$ cat config.mk
export PLATFORM = ihp-sg13g2
export DESIGN_NAME = pc_next_ctrl
export DESIGN_NICKNAME = d
export VERILOG_FILES = /design/src/rtl/pc_next_ctrl.sv
export SDC_FILE = /design/constraint.sdc
export NUM_CORES = 1
export LEC_CHECK = 0
export ABC_AREA = 0
export BUFFER_PORTS_ARGS = -buffer_cell sg13g2_buf_2
export CAP_MARGIN = 20
export CORE_MARGIN = 20
export CORE_UTILIZATION = 41
export DETAILED_ROUTE_END_ITERATION = 10
export PLACE_DENSITY = 0.82
export SYNTH_ARGS = -nofsm -noshare
export SYNTH_HDL_FRONTEND = slang
export SYNTH_SLANG_ARGS = --single-unit
$ cat constraint.sdc
create_clock -name clk_i -period 2.2 [get_ports clk_i]
set_clock_uncertainty 0.15 [all_clocks]
set_input_delay 0.22 -clock clk_i [delete_from_list [all_inputs] [get_ports clk_i]]
set_output_delay 0.22 -clock clk_i [all_outputs]
set_load 0.01 [all_outputs]
$ cat src/rtl/pc_next_ctrl.sv
// Next-PC and pipeline hazard control: selects the next PC and drives stall, flush,
// bubble and freeze strobes from load-use hazards, branches/jumps and data-memory waits.
module pc_next_ctrl #(
  parameter int unsigned CNT_W       = 16,
  parameter int unsigned MEM_TIMEOUT = 64
) (
  input  logic             clk_i,
  input  logic             rst_i,
  input  logic             start_i,
  input  logic [31:0]      pc_cur_i,
  input  logic             branch_i,
  input  logic [31:0]      branch_target_i,
  input  logic             jump_i,
  input  logic [31:0]      jump_target_i,
  input  logic             id_ex_memread_i,
  input  logic [4:0]       id_ex_rt_i,
  input  logic [4:0]       if_id_rs_i,
  input  logic [4:0]       if_id_rt_i,
  input  logic             mem_req_i,
  input  logic             mem_ack_i,
  output logic [31:0]      pc_next_o,
  output logic             pc_stall_o,
  output logic             if_id_stall_o,
  output logic             if_id_flush_o,
  output logic             id_ex_bubble_o,
  output logic             pipe_freeze_o,
  output logic [CNT_W-1:0] stall_cnt_o,
  output logic             mem_err_o
);

  localparam int unsigned WAIT_W = $clog2(MEM_TIMEOUT + 1);

  typedef enum logic [1:0] {
    IDLE     = 2'd0,
    RUN      = 2'd1,
    MEM_WAIT = 2'd2
  } state_t;

  state_t            r_state;
  state_t            w_state_next;
  logic [CNT_W-1:0]  r_stall_cnt;
  logic [WAIT_W-1:0] r_wait_cnt;
  logic [WAIT_W-1:0] w_wait_inc;
  logic              r_mem_err;
  logic              w_lu;
  logic              w_mf;

  // Hazard detection
  always_comb begin
    w_lu = id_ex_memread_i && (id_ex_rt_i != 5'd0) &&
           ((id_ex_rt_i == if_id_rs_i) || (id_ex_rt_i == if_id_rt_i));
    w_mf = (r_state == MEM_WAIT) ||
           ((r_state == RUN) && mem_req_i && !mem_ack_i);
  end

  // Next state and prioritised control outputs
  always_comb begin
    w_state_next   = r_state;
    pc_next_o      = pc_cur_i;
    pc_stall_o     = 1'b0;
    if_id_stall_o  = 1'b0;
    if_id_flush_o  = 1'b0;
    id_ex_bubble_o = 1'b0;
    pipe_freeze_o  = 1'b0;

    case (r_state)
      IDLE: begin
        if (start_i) w_state_next = RUN;
      end
      RUN: begin
        if (!start_i)                    w_state_next = IDLE;
        else if (mem_req_i && !mem_ack_i) w_state_next = MEM_WAIT;
      end
      MEM_WAIT: begin
        if (mem_ack_i) w_state_next = RUN;
      end
      default: w_state_next = IDLE;
    endcase

    if (r_state == IDLE) begin
      pc_stall_o = 1'b1;
    end else if (w_mf) begin
      pc_stall_o    = 1'b1;
      if_id_stall_o = 1'b1;
      pipe_freeze_o = 1'b1;
    end else if (w_lu) begin
      pc_stall_o     = 1'b1;
      if_id_stall_o  = 1'b1;
      id_ex_bubble_o = 1'b1;
    end else if (jump_i) begin
      pc_next_o     = jump_target_i;
      if_id_flush_o = 1'b1;
    end else if (branch_i) begin
      pc_next_o     = branch_target_i;
      if_id_flush_o = 1'b1;
    end else begin
      pc_next_o = pc_cur_i + 32'd4;
    end
  end

  assign w_wait_inc = r_wait_cnt + WAIT_W'(1);

  // State, stall statistics and memory-timeout tracking
  always_ff @(posedge clk_i or posedge rst_i) begin
    if (rst_i) begin
      r_state     <= IDLE;
      r_stall_cnt <= '0;
      r_wait_cnt  <= '0;
      r_mem_err   <= 1'b0;
    end else begin
      r_state <= w_state_next;
      if (pc_stall_o && (r_state != IDLE) && (r_stall_cnt != {CNT_W{1'b1}}))
        r_stall_cnt <= r_stall_cnt + CNT_W'(1);
      if ((r_state == RUN) && (w_state_next == MEM_WAIT)) begin
        r_wait_cnt <= '0;
      end else if ((r_state == MEM_WAIT) && (r_wait_cnt != WAIT_W'(MEM_TIMEOUT))) begin
        r_wait_cnt <= w_wait_inc;
        if (w_wait_inc == WAIT_W'(MEM_TIMEOUT)) r_mem_err <= 1'b1;
      end
    end
  end

  assign stall_cnt_o = r_stall_cnt;
  assign mem_err_o   = r_mem_err;

endmodule

==> results.cfg, run 1 <==
[layout]
multiInputGateArea_mm2 = 0.00355
drive_above_1_share = 0.295
diodes = 0
stdcell_count = 624
final_util = 0.552
regArea_mm2 = 0.00127
fin_nets = 743
fillers = 776
design_area_mm2 = 0.00688
areaGrowthSynthToFinish_pct = 29.0

[routing]
first_iter_violations = 331
route.metal3.wl_mm = 6.91
drt-total-wl_mm = 16.6
metal2_length_mm = 8.79
wl_metal4_um = 937
via_per_inst = 6.25
drc = 0
dr.pass1.iters = 4
routedWlPerCell_um = 26.7
route.antenna.remaining_nets = 0
dr_total_vias = 3899

[place]
dpl_cell_area_mm2 = 0.00680
portBuffers = 172
globalplace.congestion = 0.609
dp.cells = 617
dp_hpwl_mm = 14.6

[logic_synthesis]
ys_warn_count = 1
synth_area_mm2 = 0.00534
synth_comb_area_leader = simple AND/OR/NAND/NOR gates
yosys_register_bits = 26
synth-xor-area-share = 0.0789
synth.area.top_cells = dfrbpq_1, o21ai_1, a21oi_1
syn_inst = 441
synth_nets = 560
yosysSeqAreaShare = 0.239
syn_area_per_cell_um2 = 12.1
synth_top_area_frac = 0.239
synth-simple-area-share = 0.349
synth_top_flop_cell = dfrbpq_1
synth_compound_area_frac = 0.232
synth_area_leader_cell = dfrbpq_1
ys_types = 30
synth_mux_area_frac = 0.00374

[power_and_ir_drop]
total_power_mw = 1.52
powerDensity_mw_per_mm2 = 220
ir_drop_mv = 4.29
power.leakage_nw = 377

[timing]
worst_pin_slew_ns = 0.480
rsz0062_at_grt = no
fin_setup_tns_ns = 0
finalSetupViolations = 0
fmax_mhz = 508
hold_violations = 0
finalMaxSlewViolations = 0
fin_crit_sh = 0.895
slew_headroom = 0.808
drv_fanout = 0
fin_crit_ns = 1.97

[clock_tree]
worst_skew_pair.late_latency_ns = 0.19
ctsHtreeMaxLevel = 2
cts.sink_count = 26
clk_pin_slew_worst_paths_ns = 0.04
cts_buffer_depth = 2
postCtsHoldBufs = 0
cts_resized = 0
post-cts-setup-buffer-count = 0
cts_tree = done
cts_buffers = 5
root_buffer = buf_4

[setup_path]
ff2ff_path_depth = 6
reg2reg_from = stall_cnt_o[0]$_DFFE_PP0P_
critPathCaptureType = primary output
critPathMaxFanout = 6
regToRegEndpoint = stall_cnt_o[8]$_DFFE_PP0P_
cp-start-kind = primary input
cp_cell_sequence = buf_2, and4_1, nand4_1, buf_1, nor4_2, nand4_1, a21o_1, o21ai_1, buf_2
slowest_delay_ns = 0.25
cp_slowest_cell = nor4_2
required_ns = 1.83
worst-endpoint-arrival_ns = 1.60
critPathKind = in2out
reg2reg_slack_ns = 0.63

[global_routing]
grt_usage = 0.0925
overflow = 0
grt_pass1_vias = 3766
grt_pass1_wl_mm = 25.5
grt_max_degree = 9
antenna_found_initial = 0

[die]
taps = 0
core-area_mm2 = 0.0125
initial_core_util = 0.428
rows = 29
dieWidth_um = 154
io_pins = 173
die-area_mm2 = 0.0237
fp.dieH_um = 154

[min_path]
hp-class = in2reg
hold_path_depth = 2
hold_end = r_state[1]$_DFF_PP0_
timing.hold.worst.start = mem_ack_i

[run]
maxCapViolations = 0

[outcome]
outcome = finished clean
[sequential cells by signal, indices dropped and copies added, names as in the netlist]
register and flops:
mem_err_o 1, r_state 2, r_wait_cnt 7, stall_cnt_o 16
[per-layer routing]
metal / share of wire / global-route usage
Metal5: 0 / 0
Metal4: 0.056 / 0.00155
Metal3: 0.42 / 0.134
Metal2: 0.53 / 0.248
[cells in the mapped netlist (all sizes together) (13+ instances only)]
master / count
xor2: 15
inv: 21
a22oi: 16
o21ai: 57
nor2: 45
xnor2: 14
and2: 13
a21oi: 36
nor3: 19
dfrbpq: 26
nand3: 19
nand2: 27
buf: 38
nand4: 26
[worst max-delay path by stage]
| stage | startpoint | end | slack [ns] | cells after the start |
|---|---|---|---|---|
| 2_1_floorplan | pc_cur_i[2] | pc_next_o[31] | 0.52 | 9 |
| 3_5_place_dp | pc_cur_i[4] | pc_next_o[27] | 0.24 | 9 |
| 6_report | pc_cur_i[4] | pc_next_o[21] | 0.23 | 9 |
| 5_1_grt | pc_cur_i[2] | pc_next_o[27] | 0.12 | 9 |
| 4_1_cts | pc_cur_i[2] | pc_next_o[27] | 0.24 | 9 |
| 3_3_place_gp | pc_cur_i[4] | pc_next_o[27] | 0.32 | 9 |
[through the flow]
stage | hold WS, ns | setup WS [ns]
finish | 0.0593 | 0.231
global route | 0.0454 | 0.123
CTS | 0.0457 | 0.240
detailed placement | 0.134 | 0.245
global placement | 0.121 | 0.318
floorplan | 0.133 | 0.524
[where the power goes]
group,switching [mW],total (mW),internal (mW)
combinational,0.270,0.514,0.245
clock,0.0982,0.185,0.0867
sequential,0.0610,0.817,0.756
[cell type report]
| cell class | count | share of cell area |
|---|---|---|
| flip-flops and latches | 26 | 0.185 |
| clock buffers | 5 | 0.0105 |
| inverters | 21 | 0.0166 |
| repair buffers | 214 | 0.271 |
| multi-input cells | 356 | 0.515 |
| clock inverters | 2 | 0.00158 |
[critical path, delay by kind of cell]
kind | cells | cell delay (ns)
AND/OR/NAND/NOR | 4 | 0.80
AO/OA/AOI/OAI | 2 | 0.21
buffers and inverters | 3 | 0.38
[placed cells by master (no fill, tap or decap)]
cell type / n
nand3_1: 19
and2_1: 13
and4_1: 3
nand2b_1: 10
nor3_1: 16
nand4_1: 26
xor2_1: 15
or4_1: 2
a221oi_1: 11
buf_2: 173
a21oi_1: 36
nor4_1: 9
nor4_2: 2
and3_1: 5
nand2_1: 27
a22oi_1: 16
inv_1: 23
nor2b_1: 6
nor2_1: 45
o21ai_1: 57
xnor2_1: 14
mux2_2: 1
nor3_2: 3
nand3b_1: 4
or2_1: 11
a21o_1: 5
dfrbpq_1: 26
buf_1: 41
buf_4: 5
[kinds of logic after synthesis]
kind of cell	after synthesis
simple gates	201
xor+xnor	29
buf+inv	59
compound gates	125
mux	1
flops	26
Note: power is estimated with default switching activity, not from simulation.
==> run 2: changes to the inputs <==
--- a/config.mk
+++ b/config.mk
@@ -7,11 +7,12 @@
 export LEC_CHECK = 0
 export ABC_AREA = 0
 export BUFFER_PORTS_ARGS = -buffer_cell sg13g2_buf_2
-export CAP_MARGIN = 20
+export CAP_MARGIN = 0
 export CORE_MARGIN = 20
 export CORE_UTILIZATION = 41
 export DETAILED_ROUTE_END_ITERATION = 10
-export PLACE_DENSITY = 0.82
+export GPL_TIMING_DRIVEN = 0
+export PLACE_DENSITY = 0.68
 export SYNTH_ARGS = -nofsm -noshare
 export SYNTH_HDL_FRONTEND = slang
 export SYNTH_SLANG_ARGS = --single-unit
==> run 2 against run 1 <==
Fmax shrank 3.4%. Non-clock buffer count grew 22. Critical path depth grew 4. Largest power group unchanged. Die area is the same. Utilization grew 2.4 points. Cell area grew 4.4%. Count of clock-buffer cells in the layout is the same. Via count grew 1.9%. Routed wire length grew 11%. Cell count grew 3.5%. Combinational power grew 8.0%. Power grew 2.8%.
==> results.cfg, run 2 (synthesis gave the netlist of run 1 again) <==
[setup_path]
cp-start-kind = flop
critPathMaxFanout = 8
critPathKind = reg2out
critPathCaptureType = primary output
reg2reg_from = r_state[1]$_DFF_PP0_
regToRegEndpoint = stall_cnt_o[15]$_DFFE_PP0P_
required_ns = 1.83
worst-endpoint-arrival_ns = 1.67
reg2reg_slack_ns = 0.56
ff2ff_path_depth = 12

[min_path]
hp-class = in2reg
hold_path_depth = 2
hold_end = r_state[1]$_DFF_PP0_
timing.hold.worst.start = mem_ack_i

[clock_tree]
clk_pin_slew_worst_paths_ns = 0.05
root_buffer = buf_4
postCtsHoldBufs = 0
ctsHtreeMaxLevel = 2
cts.sink_count = 26
cts_tree = done
cts_buffer_depth = 2
worst_skew_pair.late_latency_ns = 0.20
cts_buffers = 5

[die]
rows = 29
core-area_mm2 = 0.0125
taps = 0
initial_core_util = 0.428
dieWidth_um = 154
io_pins = 173
fp.dieH_um = 154
die-area_mm2 = 0.0237

[power_and_ir_drop]
switchingPower_mw = 0.450
power.leakage_nw = 361
powerDensity_mw_per_mm2 = 217
swShare = 0.289
p_comb_frac = 0.356
p_int_mw = 1.11
pwr-share-seq = 0.522
clock_power_share = 0.122
ir_drop_mv = 5.98

[routing]
route.antenna.remaining_nets = 0
dr_total_vias = 3974
drc = 0
routedWlPerCell_um = 28.7
dr.pass1.iters = 4
drt-total-wl_mm = 18.5
first_iter_violations = 291
via_per_inst = 6.15

[run]
maxCapViolations = 0

[timing]
hold_violations = 0
finalSetupViolations = 0
slew_headroom = 0.818
fin_crit_sh = 0.926
fmax_mhz = 491
drv_fanout = 0
fin_setup_tns_ns = 0
rsz0062_at_grt = no
worst_pin_slew_ns = 0.455
finalMaxSlewViolations = 0
fin_crit_ns = 2.04
worst_slack_ns = 0.162

[place]
dpl_cell_area_mm2 = 0.00707
globalplace.congestion = 0.606
pre_cts_ws_ns = -0.0179
dp_hpwl_mm = 15.9
portBuffers = 167

[layout]
drive_above_1_share = 0.310
fin_nets = 765
fillers = 759
largest_register_ff_count = 16
final_common_cell = buf_2
final_cell_mix = buf_2, o21ai_1, buf_1, nor2_1, a21oi_1
areaGrowthSynthToFinish_pct = 34.6
design_area_mm2 = 0.00719
diodes = 0

[global_routing]
grt_usage = 0.101
antenna_found_initial = 0
grt_pass1_vias = 3972
overflow = 0
grt_pass1_wl_mm = 27.3
grt_max_degree = 9

[outcome]
outcome = finished clean
==> run 2: cell count changes in the layout (fill, tap and decap cells not counted), sizes merged <==
cell / before / now
buf: 219 / 241
==> run 2: stage by stage <==
stage	instances	power (mW)	util	hold WS, ns
after floorplan	441	1.09	-	0.133
after global placement	608	1.34	0.550	0.120
after detailed placement	638	1.37	0.567	0.124
after CTS	645	1.56	0.574	0.0236
after global routing	646	1.64	0.576	0.0195
final	646	1.56	0.576	0.0284
==> run 2: layout make-up <==
type                       count  area (um^2)  area share
multi-input combinational    356         3550       0.493
timing repair buffer         198         1760       0.245
sequential                    26         1270       0.177
buffer                        38          406      0.0566
inverter                      21          114      0.0159
clock buffer                   5         72.6      0.0101
clock inverter                 2         10.9     0.00152
==> run 2: worst max-delay path by stage <==
stage	from	cells past startpoint	endpoint	slack, ns
2_1_floorplan	pc_cur_i[2]	9	pc_next_o[31]	0.52
3_3_place_gp	id_ex_rt_i[4]	11	pc_next_o[22]	0.27
3_5_place_dp	id_ex_rt_i[4]	13	pc_next_o[0]	-0.02
4_1_cts	r_state[1]$_DFF_PP0_	12	pc_next_o[24]	0.04
5_1_grt	r_state[1]$_DFF_PP0_	13	pc_next_o[29]	0.008
6_report	r_state[1]$_DFF_PP0_	13	pc_next_o[0]	0.16
==> run 2: routing by layer <==
metal,vias up,global-route usage,routed length [um]
Metal5,-,0,0
Metal2,1873,0.235,8790
Metal3,97,0.175,9020
Metal4,0,0.00310,742
Metal1,2004,-,-
==> run 2: worst max-delay path, cell delays in order (launching register included) <==
cell	delay, ns
dfrbpq_1	0.17
buf_1	0.07
buf_1	0.12
o21ai_1	0.13
inv_1	0.06
o21ai_1	0.04
buf_2	0.11
buf_4	0.10
buf_2	0.13
buf_4	0.14
buf_4	0.13
nand2_1	0.09
nand4_1	0.06
buf_2	0.10
==> run 2: power groups by stage <==
stage               Combinational (mW)  Sequential, mW  Clock (mW)
global route                     0.601           0.823       0.214
detailed placement               0.548           0.823           0
CTS                              0.551           0.815       0.196
global placement                 0.518           0.820           0
finish                           0.555           0.814       0.189
floorplan                        0.267           0.820           0
==> run 2: timing repair <==
action,CTS,global route
resized for setup,5,4
setup buffers,0,1
endpoints found under the setup margin,24,24
pin swaps,0,1
==> run 3: changes to the inputs <==
--- a/config.mk
+++ b/config.mk
@@ -5,14 +5,14 @@
 export SDC_FILE = /design/constraint.sdc
 export NUM_CORES = 1
 export LEC_CHECK = 0
-export ABC_AREA = 0
+export ABC_AREA = 1
 export BUFFER_PORTS_ARGS = -buffer_cell sg13g2_buf_2
 export CAP_MARGIN = 0
 export CORE_MARGIN = 20
 export CORE_UTILIZATION = 41
 export DETAILED_ROUTE_END_ITERATION = 10
 export GPL_TIMING_DRIVEN = 0
-export PLACE_DENSITY = 0.68
+export PLACE_DENSITY = 0.75
 export SYNTH_ARGS = -nofsm -noshare
 export SYNTH_HDL_FRONTEND = slang
 export SYNTH_SLANG_ARGS = --single-unit
==> constraint.sdc (replaced) <==
create_clock -name clk_i -period 1.77 [get_ports clk_i]
set_clock_uncertainty 0.15 [all_clocks]
set_input_delay 0.177 -clock clk_i [delete_from_list [all_inputs] [get_ports clk_i]]
set_output_delay 0.177 -clock clk_i [all_outputs]
set_load 0.01 [all_outputs]
==> run 3 against run 2 <==
The run now ends with negative setup slack unresolved. Critical path depth increased by 6. Setup slack got worse by 1.1 ns. Count of clock-buffer cells in the layout unchanged. Worst hold slack got worse by 0.013 ns. Via count decreased by 4.1%. Cell count decreased by 1.9%. Critical endpoint is now pc_next_o[31]. Largest cell class unchanged.
==> results.cfg, run 3 <==
[setup_path]
worst-endpoint-arrival_ns = 2.34
cp_slowest_cell = nand4_1
cp-start-kind = primary input
required_ns = 1.44
reg2reg_slack_ns = -0.11
cpMostUsedCell = nor3_2
slowest_delay_ns = 0.18
cp_cell_sequence = buf_16, nand3_1, nor3_2, nand4_1, buf_2, nor3_2, nand4_1, buf_2, nor3_2, nand4_1, nor3_2, nand4_1, nor3_2, buf_2, nand3_1, nand2b_1, nand3_1, a21oi_2, buf_2
critPathCaptureType = primary output
critPathKind = in2out
critPathMaxFanout = 4

[timing]
finalSetupViolations = 30
fin_setup_tns_ns = -10.37
slew_headroom = 0.869
worst_pin_slew_ns = 0.329
drv_fanout = 0
worst_slack_ns = -0.892
finalMaxSlewViolations = 0
fin_crit_ns = 2.66
fmax_mhz = 376
fin_crit_sh = 1.50
rsz0062_at_grt = yes
hold_violations = 0

[logic_synthesis]
synth.most_common_cell = inv_1
ys_types = 22
synth_area_mm2 = 0.00441
synth.area.top_cells = dfrbpq_1, a22oi_1, inv_1
synth-simple-area-share = 0.278
synth_top_area_frac = 0.289
synth_comb_area_leader = simple AND/OR/NAND/NOR gates
syn_inst = 376
synth_compound_area_frac = 0.256
synth_mux_area_frac = 0
synth_common_cells = inv_1, nand2_1, a22oi_1, nor2_1, o21ai_1
ys_warn_count = 1
synth_top_flop_cell = dfrbpq_1
synth-xor-area-share = 0.0725
synth_area_leader_cell = dfrbpq_1
synth_nets = 495
syn_area_per_cell_um2 = 11.7
yosys_register_bits = 26
yosysSeqAreaShare = 0.289

[routing]
drt-total-wl_mm = 17.4
metal2_length_mm = 8.56
drc = 0
first_iter_violations = 308
via_per_inst = 6.01
dr.pass1.iters = 4
dr_total_vias = 3812
route.antenna.remaining_nets = 0
wl_metal4_mm = 1.48
route.metal3.wl_mm = 7.39
routedWlPerCell_um = 27.5

[layout]
final_cell_mix = buf_2, buf_1, inv_1, a22oi_1, nand2_1
drive_above_1_share = 0.397
final_util = 0.726
diodes = 0
final_common_cell = buf_2
regArea_mm2 = 0.00128
multiInputGateArea_mm2 = 0.00281
fin_nets = 753
areaGrowthSynthToFinish_pct = 67.1
largest_register_ff_count = 16
fillers = 497

[clock_tree]
ctsHtreeMaxLevel = 2
worst_skew_pair.late_latency_ns = 0.20
root_buffer = buf_4
cts_buffer_depth = 2
cts.sink_count = 26
clk_pin_slew_worst_paths_ns = 0.05
cts_tree = done
cts_buffers = 5

[global_routing]
antenna_found_initial = 0
grt_pass1_wl_mm = 23.0
grt_pass1_vias = 3429
grt_usage = 0.101
overflow = 0
grt_max_degree = 9

[power_and_ir_drop]
ir_drop_mv = 11.0
swShare = 0.280
power.leakage_nw = 233
p_int_mw = 1.47
powerDensity_mw_per_mm2 = 278
clock_power_share = 0.114
switchingPower_mw = 0.574
p_comb_frac = 0.394
pwr-share-seq = 0.493

[run]
maxCapViolations = 0

[die]
die-area_mm2 = 0.0206
dieWidth_um = 144
io_pins = 173
fp.dieH_um = 144
rows = 26
initial_core_util = 0.434
core-area_mm2 = 0.0101
taps = 0

[outcome]
outcome = complete, but fails checks
failed_checks = negative setup slack

[min_path]
hp-class = in2reg

[place]
globalplace.congestion = 0.527
portBuffers = 171
dp_hpwl_mm = 13.4
-- run 3: cell count changes after synthesis, sizes merged, moves of 13 or more --
cell   previous run  this run
a22oi            16        35
buf              38        15
a21oi            36        20
inv              21        64
nor2             45        32
nand2            27        43
nand4            26        10
o21ai            57        31
-- run 3: final cells by class --
class,count,share of cell area
clock buffers,5,0.00986
flip-flops and latches,26,0.174
inverters,64,0.0522
repair buffers,251,0.349
multi-input cells,271,0.381
clock inverters,2,0.00148
plain buffers,15,0.0320
-- run 3: path summary, 6_finish.rpt --
path,from,to,cells past startpoint
worst max-delay path,pc_cur_i[3],pc_next_o[31],19
worst min-delay path,mem_ack_i,r_state[0]$_DFF_PP0_,3
min in group asynchronous,rst_i,r_wait_cnt[6]$_DFFE_PP0P_,4
worst min register to register,stall_cnt_o[9]$_DFFE_PP0P_,stall_cnt_o[9]$_DFFE_PP0P_,1
max in group asynchronous,rst_i,r_wait_cnt[2]$_DFFE_PP0P_,4
worst max register to register,stall_cnt_o[1]$_DFFE_PP0P_,stall_cnt_o[13]$_DFFE_PP0P_,17
-- run 3: layer usage --
layer / vias up / share of wire / track usage
Metal1: 1852 / - / -
Metal2: 1723 / 0.49 / 0.261
Metal3: 235 / 0.42 / 0.153
Metal4: 2 / 0.085 / 0.00206
Metal5: - / 0.000057 / 0
-- run 3: cells by family after synthesis --
family,after synthesis
buffers and inverters,79
AND/OR/NAND/NOR,143
flip-flops,26
AO/OA/AOI/OAI,106
XOR/XNOR,22
-- run 3: worst max-delay path, delay by kind of cell --
kind	cells	cell delay, ns
buf+inv	5	0.52
simple gates	13	1.57
compound gates	1	0.08
-- run 3: what timing repair did --
| action | 4_1_cts | 5_1_grt |
|---|---|---|
| setup buffers | 87 | 38 |
| endpoints found under the setup margin | 42 | 46 |
| hold endpoints to repair | 1 | 0 |
| gates resized for setup | 38 | 72 |
| pin swaps | 16 | 43 |
| hold buffers | 1 | 0 |
-- run 3: stage by stage --
step                hold slack (ns)  std cells  instance area, um^2  worst slack, ns  power (mW)
floorplan                     0.109        376                 4420           -0.759        1.29
finish                       0.0156        634                 7360           -0.892        2.05
CTS                          0.0120        618                 6720           -0.916        1.89
global route                 0.0125        634                 7360            -1.01        2.14
global placement              0.131        547                 5970            -1.36        1.58
detailed placement            0.138        566                 6110            -1.45        1.61
-- run 3: power groups by stage --
stage	logic (mW)	registers, mW	clock network, mW
6_report	0.806	1.01	0.233
3_3_place_gp	0.571	1.01	0
5_1_grt	0.865	1.02	0.260
4_1_cts	0.641	1.01	0.235
3_5_place_dp	0.600	1.02	0
2_1_floorplan	0.274	1.02	0
